[config.mk]
export PLATFORM = asap7
export DESIGN_NAME = reg_wr_arbiter
export DESIGN_NICKNAME = d
export VERILOG_FILES = /design/src/rtl/reg_wr_pkg.sv /design/src/rtl/reg_wr_arbiter_rr_pick.sv /design/src/rtl/reg_wr_arbiter.sv
export SDC_FILE = /design/constraint.sdc
export NUM_CORES = 1
export LEC_CHECK = 0
export ABC_AREA = 1
export BUFFER_PORTS_ARGS = -buffer_cell BUFx2_ASAP7_75t_R
export CAP_MARGIN = 20
export CORE_MARGIN = 1
export CORE_UTILIZATION = 33
export CORNER = WC
export CTS_BUF_LIST = BUFx16f_ASAP7_75t_R
export CTS_CLUSTER_SIZE = 30
export DETAILED_ROUTE_END_ITERATION = 6
export MAX_ROUTING_LAYER = M5
export SLEW_MARGIN = 0
export SYNTH_ARGS = -nofsm -noshare
export SYNTH_HDL_FRONTEND = slang
export SYNTH_SLANG_ARGS = --single-unit
[constraint.sdc]
# times in ps, capacitances in fF
create_clock -name clk_i -period 810 [get_ports clk_i]
set_input_delay 0 -clock clk_i [delete_from_list [all_inputs] [get_ports clk_i]]
set_output_delay 0 -clock clk_i [all_outputs]
set_load 0.5 [all_outputs]
[src/rtl/reg_wr_pkg.sv]
// reg_wr_pkg: shared types and helpers for the register write arbiter.
//   - state_t      : arbiter FSM state encoding (ST_IDLE, ST_GRANT)
//   - DEF_*        : default parameter values for the arbiter
//   - addr_dec_bit : one bit of the one-hot address decode, range-checked
//                    against the bank size
package reg_wr_pkg;

    typedef enum logic {
        ST_IDLE  = 1'b0,
        ST_GRANT = 1'b1
    } state_t;

    localparam int DEF_N_REQ  = 4;
    localparam int DEF_N_REG  = 8;
    localparam int DEF_ADDR_W = 3;

    // Bit 'idx' of the one-hot decode of 'addr' over an n_reg-wide bank.
    // Addresses at or beyond n_reg decode to all-zero, so an out-of-range
    // write never reaches a cell.
    function automatic logic addr_dec_bit(input int unsigned addr,
                                          input int unsigned idx,
                                          input int unsigned n_reg);
        return (addr < n_reg) && (addr == idx);
    endfunction

endpackage

[src/rtl/reg_wr_arbiter_rr_pick.sv]
// rr_pick: combinational round-robin selector.
// Scans req starting at ptr, wrapping modulo N_REQ, and reports the first
// set bit.
// Ports:
//   req     in  N_REQ  request vector
//   ptr     in  PTR_W  highest-priority requester index
//   win_oh  out N_REQ  one-hot winner (zero when no request)
//   win_idx out PTR_W  winner index (zero when no request)
//   any_req out 1      at least one request is pending
module rr_pick #(
    parameter int N_REQ = 4,
    parameter int PTR_W = $clog2(N_REQ)
) (
    input  logic [N_REQ-1:0] req,
    input  logic [PTR_W-1:0] ptr,
    output logic [N_REQ-1:0] win_oh,
    output logic [PTR_W-1:0] win_idx,
    output logic             any_req
);

    int                 pos;
    logic [PTR_W-1:0]   cand;
    logic               found;

    always_comb begin
        win_oh  = '0;
        win_idx = '0;
        any_req = |req;
        found   = 1'b0;
        pos     = 0;
        cand    = '0;
        for (int i = 0; i < N_REQ; i++) begin
            // ptr + i can exceed N_REQ-1 by at most N_REQ-1, so one
            // subtraction is enough to wrap.
            pos = int'(ptr) + i;
            if (pos >= N_REQ)
                pos = pos - N_REQ;
            cand = PTR_W'(pos);
            if (!found && req[cand]) begin
                found        = 1'b1;
                win_oh[cand] = 1'b1;
                win_idx      = cand;
            end
        end
    end

endmodule

[src/rtl/reg_wr_arbiter.sv]
// reg_wr_arbiter: round-robin write arbiter in front of a bank of 1-bit
// enable registers. Each requester posts (addr, data). One winner per
// arbitration drives a one-hot cell enable and the shared data bit for
// exactly one cycle. The arbiter then idles one cycle before the next
// arbitration.
// Ports:
//   clk_i   in  1             clock, rising edge
//   nrst_i  in  1             asynchronous active-low reset
//   req_i   in  N_REQ         per-requester write request (level)
//   addr_i  in  N_REQ*ADDR_W  packed addresses, requester k at [k*ADDR_W +: ADDR_W]
//   data_i  in  N_REQ         per-requester write data
//   gnt_o   out N_REQ         one-hot grant pulse
//   en_o    out N_REG         one-hot cell write enables
//   d_o     out 1             shared data bit to the cells
//   busy_o  out 1             high while in GRANT
//   err_o   out 1             (REG_WR_ADDR_CHK_EN only) winner address out of range
// Optional feature macro: REG_WR_ADDR_CHK_EN adds err_o and an elaboration
// check that 2**ADDR_W >= N_REG.
module reg_wr_arbiter
    import reg_wr_pkg::*;
#(
    parameter int N_REQ  = DEF_N_REQ,
    parameter int N_REG  = DEF_N_REG,
    parameter int ADDR_W = DEF_ADDR_W
) (
    input  logic                      clk_i,
    input  logic                      nrst_i,
    input  logic [N_REQ-1:0]          req_i,
    input  logic [N_REQ*ADDR_W-1:0]   addr_i,
    input  logic [N_REQ-1:0]          data_i,
    output logic [N_REQ-1:0]          gnt_o,
    output logic [N_REG-1:0]          en_o,
    output logic                      d_o,
`ifdef REG_WR_ADDR_CHK_EN
    output logic                      err_o,
`endif
    output logic                      busy_o
);

    localparam int PTR_W = $clog2(N_REQ);

`ifdef REG_WR_ADDR_CHK_EN
    if ((1 << ADDR_W) < N_REG) begin : g_addr_w_chk
        $error("reg_wr_arbiter: ADDR_W too narrow to address N_REG cells");
    end
`endif

    state_t             state, state_nxt;
    logic [PTR_W-1:0]   ptr, ptr_nxt;
    logic [N_REQ-1:0]   gnt_nxt;
    logic [N_REG-1:0]   en_nxt;
    logic               d_nxt;
    logic               busy_nxt;
    logic               err_nxt;

    logic [N_REQ-1:0]   win_oh;
    logic [PTR_W-1:0]   win_idx;
    logic               any_req;
    logic [ADDR_W-1:0]  win_addr;
    logic [N_REG-1:0]   win_en;
    logic               win_oor;

    // Unpack the address bus so the winner can be selected by index.
    logic [ADDR_W-1:0]  addr_arr [N_REQ];
    for (genvar k = 0; k < N_REQ; k++) begin : g_addr
        assign addr_arr[k] = addr_i[k*ADDR_W +: ADDR_W];
    end

    rr_pick #(
        .N_REQ (N_REQ),
        .PTR_W (PTR_W)
    ) u_pick (
        .req     (req_i),
        .ptr     (ptr),
        .win_oh  (win_oh),
        .win_idx (win_idx),
        .any_req (any_req)
    );

    assign win_addr = addr_arr[win_idx];
    assign win_oor  = !(int'(win_addr) < N_REG);

    always_comb begin
        win_en = '0;
        for (int r = 0; r < N_REG; r++)
            win_en[r] = addr_dec_bit(int'(win_addr), r, N_REG);
    end

    always_comb begin
        state_nxt = state;
        ptr_nxt   = ptr;
        gnt_nxt   = '0;
        en_nxt    = '0;
        d_nxt     = d_o;          // data bit is sticky between grants
        busy_nxt  = 1'b0;
        err_nxt   = 1'b0;
        case (state)
            ST_IDLE: begin
                if (any_req) begin
                    state_nxt = ST_GRANT;
                    gnt_nxt   = win_oh;
                    en_nxt    = win_en;
                    d_nxt     = data_i[win_idx];
                    busy_nxt  = 1'b1;
                    err_nxt   = win_oor;
                    // The winner drops to lowest priority next round.
                    ptr_nxt   = (win_idx == PTR_W'(N_REQ - 1)) ? '0 : win_idx + 1'b1;
                end
            end
            ST_GRANT: begin
                // Requests seen here are ignored. This keeps a
                // slow-to-drop requester from being granted twice.
                state_nxt = ST_IDLE;
            end
            default: state_nxt = ST_IDLE;
        endcase
    end

    always_ff @(posedge clk_i or negedge nrst_i) begin
        if (!nrst_i) begin
            state  <= ST_IDLE;
            ptr    <= '0;
            gnt_o  <= '0;
            en_o   <= '0;
            d_o    <= 1'b0;
            busy_o <= 1'b0;
        end else begin
            state  <= state_nxt;
            ptr    <= ptr_nxt;
            gnt_o  <= gnt_nxt;
            en_o   <= en_nxt;
            d_o    <= d_nxt;
            busy_o <= busy_nxt;
        end
    end

`ifdef REG_WR_ADDR_CHK_EN
    always_ff @(posedge clk_i or negedge nrst_i) begin
        if (!nrst_i)
            err_o <= 1'b0;
        else
            err_o <= err_nxt;
    end
`else
    // err_nxt has no consumer without the address check port.
    logic unused_err;
    assign unused_err = err_nxt;
`endif

endmodule
After elaboration in Yosys (flattened, before gate mapping)

Index checks and enable logic that the tools add are counted.

Equal/unequal tests: 8
Bitwise operators: 5
Add/sub/neg operators: 8
Reduce and logical (&&, ||, !) cells: 13
Magnitude comparators: 14
Mux-type cells: 44

Operators by type and width:

| kind                                                | count |
|---|---|
| two-way mux 4 bit                                   | 6 |
| two-way mux 2 bit                                   | 9 |
| two-way mux 8 bit                                   | 2 |
| < comparator 2 x 3 -> 1 bit, second input constant  | 5 |
| two-way mux 1 bit                                   | 14 |
| == test 3 bit, second input constant                | 4 |
| >= comparator 3 bit, second input constant          | 4 |
| OR 4 bit                                            | 3 |
| binary-select mux 1 bit (select 2 bit)              | 5 |
| demux 1 bit (select 2 bit)                          | 4 |
| >= comparator 2 x 1 -> 1 bit, second input constant | 4 |
| subtractor 2 x 1 -> 2 bit, second input constant    | 4 |
| logical AND 1 bit                                   | 7 |
| adder 2 x 2 -> 3 bit, second input constant         | 2 |
| binary-select mux 3 bit (select 2 bit)              | 1 |
| == test 3 x 2 -> 1 bit, second input constant       | 2 |
| two-way mux 3 bit                                   | 2 |
| OR reduction 4 bit                                  | 1 |
| adder 2 x 1 -> 3 bit, second input constant         | 1 |
| == test 3 x 1 -> 1 bit, second input constant       | 1 |
| >= comparator 2 x 3 -> 1 bit, second input constant | 1 |
| logical NOT 1 bit                                   | 3 |
| logical NOT 3 bit                                   | 1 |
| inverter 2 -> 3 bit                                 | 1 |
| other kinds (5)                                     | 5 |

Input port bits: 22
Output and inout port bits: 14
Bits in registers: 17
Word-level logic and storage cells: 98

Depth between registers and ports, before layout

Gate-level depths: netlist (run 1).

Depth after elaboration: 21
Gate-level depth with buffers: 15
Gate-level depth less buffers: 13

Modules after synthesis

A second synthesis (run 1) with hierarchy kept.

Cell total of the unflattened synthesis: 166
Area, all modules: 21.564 um^2

By module, submodules not included:

| module         | area an instance (um^2) | instances | cells an instance | seq. area each (um^2) |
|---|---|---|---|---|
| reg_wr_arbiter | 13.530                  | 1         | 93                | 6.065 |
| rr_pick        | 8.034                   | 1         | 73                | 0.000 |

Least setup slack after synthesis (run 1)

OpenSTA, ideal clock, no wires.

Kind: reg2reg
Start: register ptr[0]
End: register en_o[7]
Arrival time: 500.7 ps
Path buffers: 2
Cell stages (with the launch flop): 14
Period minus slack after synthesis: 537.0 ps
Data required time: 773.7 ps
Setup slack: 273.0 ps
Setup time: 36.3 ps
Path through: DFFASRHQNx1 -> BUFx12f -> XOR2x2 -> INVx4 -> NOR2x2 -> OAI21x1 -> NAND2x2 -> OAI21x1 -> BUFx6f -> NOR2x1 -> OAI21x1 -> NAND2x1 -> NAND2x1 -> NOR2x1

Cells in the longest elaborated chain, start to end: 21
Elaborated cells between the ends (all ways): 43
Classes of those cells: 7 x add/sub; 4 x order compare; 1 x eq/ne; 24 x mux; 1 x bitwise; 6 x reduce/logical

Ends and longest elaborated chain:

| item                                                                          | RTL line                     | RTL |
|---|---|---|
| start: declaration                                                            | reg_wr_arbiter.sv:49         | `logic [PTR_W-1:0] ptr, ptr_nxt;` |
| start signal: assignment                                                      | reg_wr_arbiter.sv:129        | `ptr <= ptr_nxt;` |
| parallel branches: the longest is 13 deep, another holds adder 2 x 1 -> 3 bit | --                           |  |
| two-way mux 2 bit *                                                           | reg_wr_arbiter_rr_pick.sv:39 | `if (!found && req[cand]) begin` |
| inverter 2 -> 3 bit (implied by the code) *                                   | reg_wr_arbiter.sv:80         | `assign win_addr = addr_arr[win_idx];` |
| binary-select mux 3 bit (select 2 bit) *                                      | reg_wr_arbiter.sv:80         |  |
| two-way mux 3 bit (implied by the code) * (2 in a row)                        | reg_wr_arbiter.sv:80         |  |
| == test 3 bit *                                                               | reg_wr_pkg.sv:23             | `return (addr < n_reg) && (addr == idx);` |
| two-way mux 8 bit *                                                           | reg_wr_arbiter.sv:99         | `if (any_req) begin` |
| two-way mux 8 bit *                                                           | reg_wr_arbiter.sv:97         | `case (state)` |
| named net en_nxt[7]                                                           | reg_wr_arbiter.sv:51         | `logic [N_REG-1:0] en_nxt;` |
| end signal: assignment                                                        | reg_wr_arbiter.sv:131        | `en_o <= en_nxt;` |
| end: declaration                                                              | reg_wr_arbiter.sv:32         | `output logic [N_REG-1:0] en_o,` |

Mark *: on every way through the listed nets, which the timed path passes. The select of a mux whose other input is x is not followed.
A chain may end at the register's enable or synchronous reset.

Final worst setup path (run 1)

Start: register ptr[0]
End: register en_o[1]

Cells in the longest elaborated chain, start to end: 21
Elaborated cells between the ends (all ways): 43
Classes of those cells: 7 x add/sub; 4 x order compare; 1 x eq/ne; 24 x mux; 1 x bitwise; 6 x reduce/logical

Ends and longest elaborated chain:

| item                                                                          | RTL line |
|---|---|
| parallel branches: the longest is 13 deep, another holds adder 2 x 1 -> 3 bit | -- |
| two-way mux 2 bit *                                                           | reg_wr_arbiter_rr_pick.sv:39 |
| inverter 2 -> 3 bit (implied by the code) *                                   | reg_wr_arbiter.sv:80 |
| binary-select mux 3 bit (select 2 bit) *                                      | reg_wr_arbiter.sv:80 |
| two-way mux 3 bit (implied by the code) * (2 in a row)                        | reg_wr_arbiter.sv:80 |
| == test 3 x 1 -> 1 bit *                                                      | reg_wr_pkg.sv:23 |
| two-way mux 8 bit *                                                           | reg_wr_arbiter.sv:99 |
| two-way mux 8 bit *                                                           | reg_wr_arbiter.sv:97 |
| named net en_nxt[1]                                                           | reg_wr_arbiter.sv:51 |

Marked as above.

==> results.md, run 1 <==
- The data required time of the worst path is 827 ps.
- CTS built an H-tree with a depth of 1.
- For this configuration, the core starts out at a cell density of 34.5%.
- In this run the critical register-to-register path is launched from ptr[0]$_DFFE_PN0P_.
- The count of filler cells inserted in the layout is 375.
- The area of the multi-input gates is 13.1 µm².
- The instance count of the mapped netlist is 187.
- The total DRC errors in the routed layout is 0.
- The number of global-route vias before repair is 1,505.
- In this run the horizontal extent of the chip is 10.1 µm.
- The congestion estimate from routability-driven global placement came to 0.579.
- The number of setup violations in the final report is 0.
- The mean cell area of the mapped netlist is 0.117 µm².
- The maximum frequency from static timing analysis is 1520 MHz.
- Clock tree synthesis inserted a total of 3 buffers.
- In the final layout, the share of cells above drive strength 1 is 26.4%.
- After detailed routing, the average wire length per cell comes to 1.26 µm.
- For this run, the number of Yosys warnings is 1.
- Entering global routing, the biggest net connects 17 pins.
- The synthesized design contains 16 register bits.
- The number of buffers inserted by port buffering is 35.
- Summing over every cut layer, the via total after detailed routing is 1,505.
- The worst slew margin relative to its limit is 28.9%.
- After floorplanning, the core was divided into 29 placement rows.
- For this run the aggregate overflow at the end of global routing stands at 0.
- The core area is 63.4 µm².
- The maximum net fanout on the critical path is 14.
- From synthesis to final layout, the design area changed by 23.6%.
- After synthesis the cells add up to 21.9 µm².
- Across the run, the number of max-cap violations was 0.
- The final clock skew is 1.65 ps.
- At the later pin of the worst-skew pair, clock insertion delay measures 49 ps.
- For the worst setup path, the data arrival time is 673 ps.
- The worst setup path is launched from a flip-flop.
- The global-route usage over all layers is 6.26%.
- Summing the sequential cell areas from Yosys gives 27.7% of the chip area.
- The count of nets after finishing is 262.
- The longest clock path from root to sink contains 2 buffers.
- The clock net sink count is 16.
- The category of the worst setup path capture point is a flip-flop.
- The type of the worst min-delay path is in -> async.
- The slew at the pin closest to its max-slew limit is 228 ps.
- The number of distinct standard cells referenced by the synthesized netlist is 25.
- The clock tree from TritonCTS is built.
- The root buffer cell is BUFx16f_ASAP7_75t_R.
- The number of routed nets with antenna violations is 0.
- The post-detailed-route via-to-cell ratio is 5.07.
- The count of cells resized by post-cts repair is 0.
- The chip height is 10.1 µm.
- The final layout contains routed wiring with a total length of 373 µm.
- The clock-pin slew on the worst setup and hold paths is 13 ps.
- Buffers added to address setup during post-CTS repair amount to 0.
- 0 antenna diodes ended up in the layout.
- The final number of max-transition violations is 0.
- The internal reg-to-reg setup slack is 154 ps.
- The worst register-to-register path has a depth of 12.
- The post-detailed-placement half-perimeter wirelength is 328 µm.
- The final total negative setup slack is 0 ps.
- The first global-routing pass estimated 643 µm of wire.
- The worst path in the final design needs a cycle of 656 ps, including I/O delays and setup.
- The number of design-rule violations left by the first detailed-router iteration is 15.
- The class of the most critical setup path is reg -> reg.
- The die outline area is 103 µm².
- The post-route clock period utilization is 81.0%.
- The sequential standard cell area is 6.07 µm².
- The detailed-routing iteration count for the pre-antenna-repair pass is 2.
- The number of hold violations in the final report is 0.
- Setup repair after global routing left no endpoint under its margin.
- The reg-to-reg endpoint is en_o[1]$_DFF_PN0_.
- During I/O placement, the number of pins put on the boundary was 36.
- The flow ran to the end, and the final reports show no timing, DRC or antenna violations.
- The total of hold buffers inserted after clock tree synthesis is 2.
-- worst max-delay path by stage --
| stage | startpoint | slack (ps) | to | cells past startpoint |
|---|---|---|---|---|
| after floorplan | ptr[0]$_DFFE_PN0P_ | 273 | en_o[7]$_DFF_PN0_ | 13 |
| after global placement | ptr[0]$_DFFE_PN0P_ | 153 | en_o[0]$_DFF_PN0_ | 12 |
| after global routing | ptr[0]$_DFFE_PN0P_ | 113 | en_o[1]$_DFF_PN0_ | 12 |
| after detailed placement | ptr[0]$_DFFE_PN0P_ | 147 | en_o[1]$_DFF_PN0_ | 12 |
| after CTS | ptr[0]$_DFFE_PN0P_ | 143 | en_o[1]$_DFF_PN0_ | 12 |
| final | ptr[0]$_DFFE_PN0P_ | 154 | en_o[1]$_DFF_PN0_ | 12 |
-- cells in the final DEF, fill, tap and decap left out --
cell type                count
NAND2x1_ASAP7_75t_R         42
BUFx2_ASAP7_75t_R           39
NOR2x1_ASAP7_75t_R          31
INVx1_ASAP7_75t_R           30
AOI21x1_ASAP7_75t_R         19
DFFASRHQNx1_ASAP7_75t_R     16
TIEHIx1_ASAP7_75t_R         16
OAI21x1_ASAP7_75t_R         10
NAND2x2_ASAP7_75t_R          7
AND3x1_ASAP7_75t_R           5
AO21x1_ASAP7_75t_R           4
INVx2_ASAP7_75t_R            3
BUFx16f_ASAP7_75t_R          3
XOR2x2_ASAP7_75t_R           2
NOR2x2_ASAP7_75t_R           2
OA21x2_ASAP7_75t_R           2
OR4x1_ASAP7_75t_R            1
AND2x2_ASAP7_75t_R           1
INVx5_ASAP7_75t_R            1
INVx4_ASAP7_75t_R            1
NOR3x1_ASAP7_75t_R           1
OAI22x1_ASAP7_75t_R          1
AND2x4_ASAP7_75t_R           1
OR2x2_ASAP7_75t_R            1
-- state kept, by name, summed over array words and instances, names as in the netlist --
register  cells
d_o           1
busy_o        1
en_o          8
ptr           2
gnt_o         4
-- final cells by class --
cell class / instances / area share [%]
multi-input cells: 130 / 48.5
flip-flops and latches: 16 / 22.4
repair buffers: 39 / 10.5
well taps: 58 / 6.25
inverters: 34 / 5.98
clock buffers: 3 / 3.56
tie cells: 16 / 2.59
clock inverters: 1 / 0.216
-- cell families (layout without fill, tap and decap cells) --
group | Yosys count | after routing | synth area share (%)
flip-flops | 16 | 16 | 27.7
other | 1 | 16 | 0.200
buffers and inverters | 40 | 77 | 12.2
AND/OR/NAND/NOR | 92 | 92 | 39.8
XOR/XNOR | 2 | 2 | 1.46
AO/OA/AOI/OAI | 36 | 36 | 18.6
-- metal layers --
| metal | wire [µm] | vias to the layer above | GRT usage [%] |
|---|---|---|---|
| M7 | 0 | - | - |
| M1 | - | 652 | - |
| M5 | 20 | 0 | 2.11 |
| M4 | 28 | 21 | 1.09 |
| M6 | 0 | 0 | - |
| M3 | 170 | 59 | 9.54 |
| M2 | 154 | 773 | 10.7 |
-- through the flow --
stage                     worst slack, ps  utilization [%]  area [µm²]  hold WS [ps]  std cells
final                                 154             42.7        27.1          9.13        297
after global routing                  113             42.7        27.1          13.5        297
after CTS                             143             42.7        27.1          11.4        297
after detailed placement              147             40.8        25.9          20.2        291
after global placement                153             40.8        25.9          20.4        291
after floorplan                       273                -        22.6         -28.2        202
-- worst max-delay path: stages, from the launching register on --
cell	delay, ps
DFFASRHQNx1_ASAP7_75t_R	152
BUFx2_ASAP7_75t_R	72
NAND2x1_ASAP7_75t_R	27
OAI21x1_ASAP7_75t_R	31
NOR2x1_ASAP7_75t_R	24
OAI21x1_ASAP7_75t_R	28
NAND2x2_ASAP7_75t_R	40
OAI21x1_ASAP7_75t_R	90
NAND2x1_ASAP7_75t_R	46
AOI21x1_ASAP7_75t_R	32
NOR2x1_ASAP7_75t_R	31
NAND2x2_ASAP7_75t_R	26
NOR2x1_ASAP7_75t_R	20
-- Yosys cell counts --
| cell type | n | area, µm² |
|---|---|---|
| NOR2x2_ASAP7_75t_R | 2 | 0.292 |
| INVx2_ASAP7_75t_R | 2 | 0.117 |
| INVx5_ASAP7_75t_R | 1 | 0.102 |
| NAND2x1_ASAP7_75t_R | 42 | 3.67 |
| OAI22x1_ASAP7_75t_R | 1 | 0.146 |
| NOR2x1_ASAP7_75t_R | 31 | 2.71 |
| AND2x4_ASAP7_75t_R | 1 | 0.146 |
| OR4x1_ASAP7_75t_R | 1 | 0.102 |
| AOI21x1_ASAP7_75t_R | 19 | 2.22 |
| AND3x1_ASAP7_75t_R | 5 | 0.437 |
| XOR2x2_ASAP7_75t_R | 2 | 0.321 |
| INVx4_ASAP7_75t_R | 1 | 0.0875 |
| NAND2x2_ASAP7_75t_R | 7 | 1.02 |
| BUFx12f_ASAP7_75t_R | 2 | 0.525 |
| BUFx3_ASAP7_75t_R | 1 | 0.0875 |
| AO21x1_ASAP7_75t_R | 4 | 0.350 |
| OA21x2_ASAP7_75t_R | 2 | 0.204 |
| AND2x2_ASAP7_75t_R | 1 | 0.0875 |
| OR2x2_ASAP7_75t_R | 1 | 0.0875 |
| NOR3x1_ASAP7_75t_R | 1 | 0.160 |
| INVx1_ASAP7_75t_R | 30 | 1.31 |
| DFFASRHQNx1_ASAP7_75t_R | 16 | 6.07 |
| OAI21x1_ASAP7_75t_R | 10 | 1.17 |
| BUFx6f_ASAP7_75t_R | 3 | 0.437 |
| TIEHIx1_ASAP7_75t_R | 1 | 0.0437 |
Power of run 1 is not shown: default switching activity piles up to over one toggle a cycle in this logic, so the estimate is an artifact.
==> run 2: changes to the inputs <==
Clock period 810 ps to 570 ps, I/O delays scaled along.
==> run 2 against run 1 <==
Compared with the run above: fmax grew 20%; worst hold slack improved by 0.22 ps; global-route usage is 0.072 points higher; first-iteration DRC count rose to 2.8 times the previous value; utilization grew 1.2 points; clock skew increased by 0.21 ps; routed wire length up 1.6%; via count is 3.0% higher; register-to-register slack got worse by 130 ps; non-clock buffer count is 9 higher; worst setup slack got worse by 130 ps.
==> results.md, run 2 (synthesized netlist as in run 1, its figures left out) <==
- The total DRC errors in the routed layout is 0 (unchanged).
- The count of non-filler cells in the finished layout is 305 (+2.7%).
- The M3 routed wirelength is 178 µm (+4.7%).
- The category of the worst setup path capture point is a flip-flop.
- The detailed-routing iteration count for the pre-antenna-repair pass is 3 (+1).
- The count of nets after finishing is 271 (+3.4%).
- The clock tree from TritonCTS is built.
- The count of filler cells inserted in the layout was 364 (-2.9%).
- The number of global-route vias before repair is 1,550 (+3.0%).
- The kind of cell adding the most delay to the critical path is simple AND/OR/NAND/NOR gates.
- The final clock skew is 1.86 ps (+0.206 ps).
- The sum of buffers and inverters on the critical path came to 4 (+3).
- The maximum single-stage delay on the critical path is 89 ps (-62 ps).
- The die outline area is 103 µm² (unchanged).
- The pin count of the biggest net entering global routing is 17 (unchanged).
- The shortest period the worst path allows was 545 ps (-111 ps).
- The maximum net fanout on the critical path was 9 (-5).
- The run finished with clean final reports.
- The total wirelength of the detailed-routed design is 379 µm (+1.6%).
- The total length of routed M4 wires came to 29 µm (+3.6%).
- The overflow left after global routing is 0 (unchanged).
- The critical path startpoint category is a flip-flop.
- The horizontal extent of the die was 10.1 µm (unchanged).
- The post-detailed-placement half-perimeter wirelength is 330 µm (+0.67%).
- The final total negative setup slack was 0 ps (unchanged).
- The global-route usage over all layers was 6.33% (+0.072 points).
- The share of post-route cells with drive strength above 1 is 28.7% (+2.4 points).
- The total CTS buffers was 3 (unchanged).
- Leaving out fill and tap cells, the most frequent cell in the layout is BUFx2_ASAP7_75t_R.
- The sequential standard cell area is 6.07 µm² (unchanged).
- The number of routed nets with antenna violations is 0 (unchanged).
- The cell count after placement is 297 (+2.1%).
- The count of boundary I/O pins is 36 (unchanged).
- The worst slew margin relative to its limit is 68.2% (+39 points).
- en_o holds more flip-flops than any other register.
- The max-cap violation count is 0 (unchanged).
- The maximum frequency from static timing analysis is 1830 MHz (+20%).
- The starting utilization of the core area is 34.5% (unchanged).
- The core area was 63.4 µm² (unchanged).
- The setup path with the least slack is of type reg -> reg.
- Leaving out fill and tap cells, the most frequent cells in the layout are 45 x BUFx2_ASAP7_75t_R, 42 x NAND2x1_ASAP7_75t_R, 31 x NOR2x1_ASAP7_75t_R.
- Setup repair after global routing left no endpoint under its margin.
- The diode insertion count for antenna repair is 0 (unchanged).
- Walking the worst path, the cells encountered are BUFx6f -> XOR2x2 -> INVx4 -> NAND2x2 -> NAND2x1 -> NOR2x1 -> INVx2 -> AOI21x1 -> BUFx3 -> NAND2x2 -> AOI21x1 -> NOR2x1 -> NAND2x2 -> NOR2x1.
- The average routed wire per standard cell was 1.24 µm (-1.1%).
- The wire length on M2 was 152 µm (-1.3%).
- The maximum clock path buffer count came to 2 (unchanged).
- The critical path arrival was 583 ps (-89 ps).
- The area of the multi-input gates is 13.1 µm² (unchanged).
- The clock-pin slew on the worst setup and hold paths is 13 ps (about the same).
- The global-route wire length before repair is 657 µm (+2.2%).
- The largest registers in the layout are en_o (8), gnt_o (4), ptr (2).
- The clock net sink count is 16 (unchanged).
- The slowest cell on the critical path is DFFASRHQNx1_ASAP7_75t_R.
- The number of design-rule violations left by the first detailed-router iteration was 42 (+27).
- The placement row count is 29 (unchanged).
- The placer congestion estimate is 0.552 (-4.6%).
- The number of hold violations in the final report came to 0 (unchanged).
- The post-detailed-route via-to-cell ratio is 5.08 (+0.29%).
- The root buffer cell is BUFx16f_ASAP7_75t_R.
- The number of setup violations in the final report is 0 (unchanged).
- The post-route clock period utilization came to 95.6% (+15 points).
- The final number of max-transition violations came to 0 (unchanged).
- The vias after detailed routing is 1,550 (+3.0%).
- The total number of H-tree levels came to 1 (unchanged).
- The data required time of the worst path is 608 ps (-219 ps).
- The number of buffers inserted by port buffering is 35 (unchanged).
- The slew at the pin closest to its max-slew limit is 102 ps (-126 ps).
- The chip height is 10.1 µm (unchanged).
- The clock latency of the later-clocked register in the worst-skew pair came to 49 ps (about the same).
- The synthesis-to-finish area growth is 27.0%.
- The min-delay analysis places its worst path in the category in -> async.
- The flip-flop count of the largest register after layout is 8 (unchanged).
## run 2: cell count changes in the layout (fill, tap and decap cells not counted), sizes merged
cell	delta
BUF	+9
INV	-1
## run 2: layout make-up
class | count | share of cell area [%]
tie cells | 16 | 2.52
multi-input cells | 130 | 47.2
inverters | 34 | 5.82
clock buffers | 3 | 3.46
flip-flops and latches | 16 | 21.8
well taps | 58 | 6.08
repair buffers | 48 | 13.2
## run 2: what timing repair did
item,in CTS,in global routing
setup endpoints to repair,0,8
setup buffers,0,3
hold buffers,2,0
endpoints found under the hold margin,16,0
resized for setup,0,1
## run 2: per-layer routing
metal	up-vias	global-route usage, %	share of wire, %
M7	-	-	0
M6	0	-	0
M5	0	1.86	5.0
M4	21	1.22	7.7
M3	60	9.66	47
M2	800	10.9	40
M1	669	-	-
## run 2: metrics by stage
| stage | worst slack, ps | hold WS [ps] | area [µm²] | util [%] |
|---|---|---|---|---|
| 4_1_cts | 5.91 | 11.8 | 27.6 | 43.5 |
| 3_3_place_gp | 16.8 | 20.0 | 26.5 | 41.7 |
| 2_1_floorplan | 33.0 | -28.2 | 22.6 | - |
| 6_report | 24.9 | 9.35 | 27.8 | 43.9 |
| 5_1_grt | 0.248 | 14.8 | 27.8 | 43.9 |
| 3_5_place_dp | 8.60 | 19.9 | 26.5 | 41.7 |
## run 2: worst paths after layout
check | startpoint | endpoint | slack (ps) | cells after the start
max | ptr[0]$_DFFE_PN0P_ | en_o[0]$_DFF_PN0_ | 25 | 14
min | nrst_i | ptr[0]$_DFFE_PN0P_ | 9 | 3
max reg2reg | ptr[0]$_DFFE_PN0P_ | en_o[0]$_DFF_PN0_ | 25 | 14
min reg2reg | d_o$_DFFE_PN0P_ | d_o$_DFFE_PN0P_ | 103 | 3
max in group asynchronous | nrst_i | en_o[6]$_DFF_PN0_ | 535 | 3
min in group clk_i | data_i[2] | d_o$_DFFE_PN0P_ | 16 | 4
## run 2: worst min-delay path, delay by kind of cell
kind,cells,cell delay (ps)
buffers and inverters,3,99
Power of run 2 is left out for the same reason.
==> run 3: changes to the inputs <==
Settings changed: BUFFER_PORTS_ARGS -buffer_cell BUFx2_ASAP7_75t_R to -buffer_cell BUFx4_ASAP7_75t_R, MAX_ROUTING_LAYER M5 to unset.
==> run 3 against run 2 <==
Compared with the run above: fmax down 0.32%; cell count up 3.9%; largest cell class unchanged; non-clock buffer count up 11; register-to-register slack worse by 2 ps; via count up 4.0%; utilization up 3.2 points.
==> results.md, run 3 (synthesized netlist as in run 1, its figures left out) <==
- The count of nets after finishing is 282 (+4.1%).
- The number of buffers inserted by port buffering is 35 (unchanged).
- The count of boundary I/O pins is 36 (unchanged).
- The maximum frequency from static timing analysis is 1830 MHz (-0.32%).
- The sequential standard cell area is 6.07 µm² (unchanged).
- The detailed-routing iteration count for the pre-antenna-repair pass came to 2 (-1).
- The clock net sink count was 16 (unchanged).
- The number of setup violations in the final report was 0 (unchanged).
- The placer congestion estimate was 0.532 (-3.6%).
- The clock latency of the later-clocked register in the worst-skew pair is 49 ps (about the same).
- The max-cap violation count is 0 (unchanged).
- The wire length on M2 is 146 µm (-3.9%).
- The root buffer cell is BUFx16f_ASAP7_75t_R.
- Setup repair after global routing left no endpoint under its margin.
- The critical path arrival is 563 ps (-21 ps).
- The starting utilization of the core area is 34.5% (unchanged).
- The class of the most critical setup path is reg -> reg.
- The total CTS buffers is 3 (unchanged).
- The total length of routed M4 wires came to 35 µm (+21%).
- The type of the worst min-delay path is in -> async.
- The placement row count came to 29 (unchanged).
- The die outline area came to 103 µm² (unchanged).
- The diode insertion count for antenna repair is 0 (unchanged).
- The clock-pin slew on the worst setup and hold paths is 13 ps (about the same).
- The core area is 63.4 µm² (unchanged).
- The number of routed nets with antenna violations is 0 (unchanged).
- The maximum clock path buffer count is 2 (unchanged).
- The global-route wire length before repair is 632 µm (-3.8%).
- The total DRC errors in the routed layout is 0 (unchanged).
- The largest registers in the layout are en_o (8), gnt_o (4), ptr (2).
- The number of global-route vias before repair was 1,533 (-1.1%).
- The most common library cell in the layout ignoring fill and taps is NAND2x1_ASAP7_75t_R.
- The register ranked first by flip-flop count is en_o.
- The worst slew margin relative to its limit is 68.9% (+0.65 points).
- The final total negative setup slack came to 0 ps (unchanged).
- The average routed wire per standard cell is 1.22 µm (-1.8%).
- The data required time of the worst path is 586 ps (-22 ps).
- The area of the multi-input gates is 13.2 µm² (+0.89%).
- The post-detailed-route via-to-cell ratio is 5.09 (about the same).
- The final clock skew is 1.94 ps (+0.0848 ps).
- The maximum net fanout on the critical path is 10 (+1).
- The slew at the pin closest to its max-slew limit is 99.6 ps (-2.08 ps).
- The global-route usage over all layers came to 4.74% (-1.6 points).
- The pin count of the biggest net entering global routing is 18 (+1).
- The M3 routed wirelength is 184 µm (+3.4%).
- The post-detailed-placement half-perimeter wirelength was 330 µm (about the same).
- The horizontal extent of the die came to 10.1 µm (unchanged).
- The overflow left after global routing is 0 (unchanged).
- The critical path startpoint category is a flip-flop.
- The total wirelength of the detailed-routed design is 387 µm (+2.1%).
- The synthesis-to-finish area growth is 36.4%.
- The number of design-rule violations left by the first detailed-router iteration is 7 (-83%).
- The number of hold violations in the final report is 0 (unchanged).
- The category of the worst setup path capture point is a flip-flop.
- The final number of max-transition violations came to 0 (unchanged).
- The chip height was 10.1 µm (unchanged).
- The post-route clock period utilization is 95.9% (+0.31 points).
- Leaving out fill and tap cells, the most frequent cells in the layout are 41 x NAND2x1_ASAP7_75t_R, 35 x BUFx4_ASAP7_75t_R, 30 x INVx1_ASAP7_75t_R, 30 x NOR2x1_ASAP7_75t_R, 19 x AOI21x1_ASAP7_75t_R.
- The clock tree from TritonCTS is built.
- The shortest period the worst path allows is 547 ps (+1.75 ps).
- The vias after detailed routing is 1,612 (+4.0%).
- The total number of H-tree levels is 1 (unchanged).
- The flow ran to the end, and the final reports show no timing, DRC or antenna violations.
- The flip-flop count of the largest register after layout came to 8 (unchanged).
- The share of post-route cells with drive strength above 1 is 32.8% (+4.1 points).
- The count of filler cells inserted in the layout came to 351 (-3.6%).
run 3: final cells by class:
type                    count  area share, %
clock buffers               3           3.22
clock inverters             1          0.195
inverters                  34           5.42
multi-input cells         130           44.3
flip-flops and latches     16           20.3
well taps                  58           5.66
tie cells                  16           2.34
repair buffers             59           18.5
run 3: routing by layer:
layer / share of wire, % / track usage (%) / vias to the layer above
M4: 9.0 / 1.14 / 23
M2: 38 / 10.0 / 827
M1: - / - / 692
M6: 0 / 0 / 0
M5: 5.4 / 2.41 / 0
M3: 48 / 9.57 / 70
M7: 0 / 0 / -
run 3: worst paths after layout:
path | cells after the start | slack (ps) | from | to
min in group clk_i | 4 | 26 | data_i[3] | d_o$_DFFE_PN0P_
setup reg to reg | 14 | 23 | ptr[0]$_DFFE_PN0P_ | en_o[3]$_DFF_PN0_
max in group asynchronous | 3 | 528 | nrst_i | en_o[6]$_DFF_PN0_
hold / removal | 3 | 17 | nrst_i | gnt_o[2]$_DFF_PN0_
setup / recovery | 14 | 23 | ptr[0]$_DFFE_PN0P_ | en_o[3]$_DFF_PN0_
hold reg to reg | 3 | 104 | d_o$_DFFE_PN0P_ | d_o$_DFFE_PN0P_
run 3: timing repair:
item | in CTS | in global routing
resized for setup | 0 | 2
setup endpoints to repair | 0 | 8
hold buffers | 2 | 0
endpoints found under the hold margin | 16 | 0
setup buffers | 0 | 15
run 3: worst max-delay path, stage by stage, from the launching register on:
cell and delay [ps]:
DFFASRHQNx1_ASAP7_75t_R 97, BUFx6f_ASAP7_75t_R 44, BUFx3_ASAP7_75t_R 31, NAND2x1_ASAP7_75t_R 21, OAI21x1_ASAP7_75t_R 34, NAND2x1_ASAP7_75t_R 40
NAND2x1_ASAP7_75t_R 28, OAI21x1_ASAP7_75t_R 27, OAI21x1_ASAP7_75t_R 23, BUFx6f_ASAP7_75t_R 39, NAND2x1_ASAP7_75t_R 23, AOI21x1_ASAP7_75t_R 25
NOR2x1_ASAP7_75t_R 29, NAND2x2_ASAP7_75t_R 25, NOR2x1_ASAP7_75t_R 22
run 3: metrics by stage:
stage	area, µm²	utilization, %	instances	hold WS, ps	worst slack (ps)
after floorplan	22.6	-	202	-28.2	33.0
after global placement	27.4	43.3	296	13.2	15.6
after detailed placement	27.4	43.3	296	13.0	8.93
after CTS	28.6	45.1	302	19.0	7.28
after global routing	29.9	47.1	317	21.6	2.36
final	29.9	47.1	317	16.7	23.2
Power of run 3 is left out for the same reason.
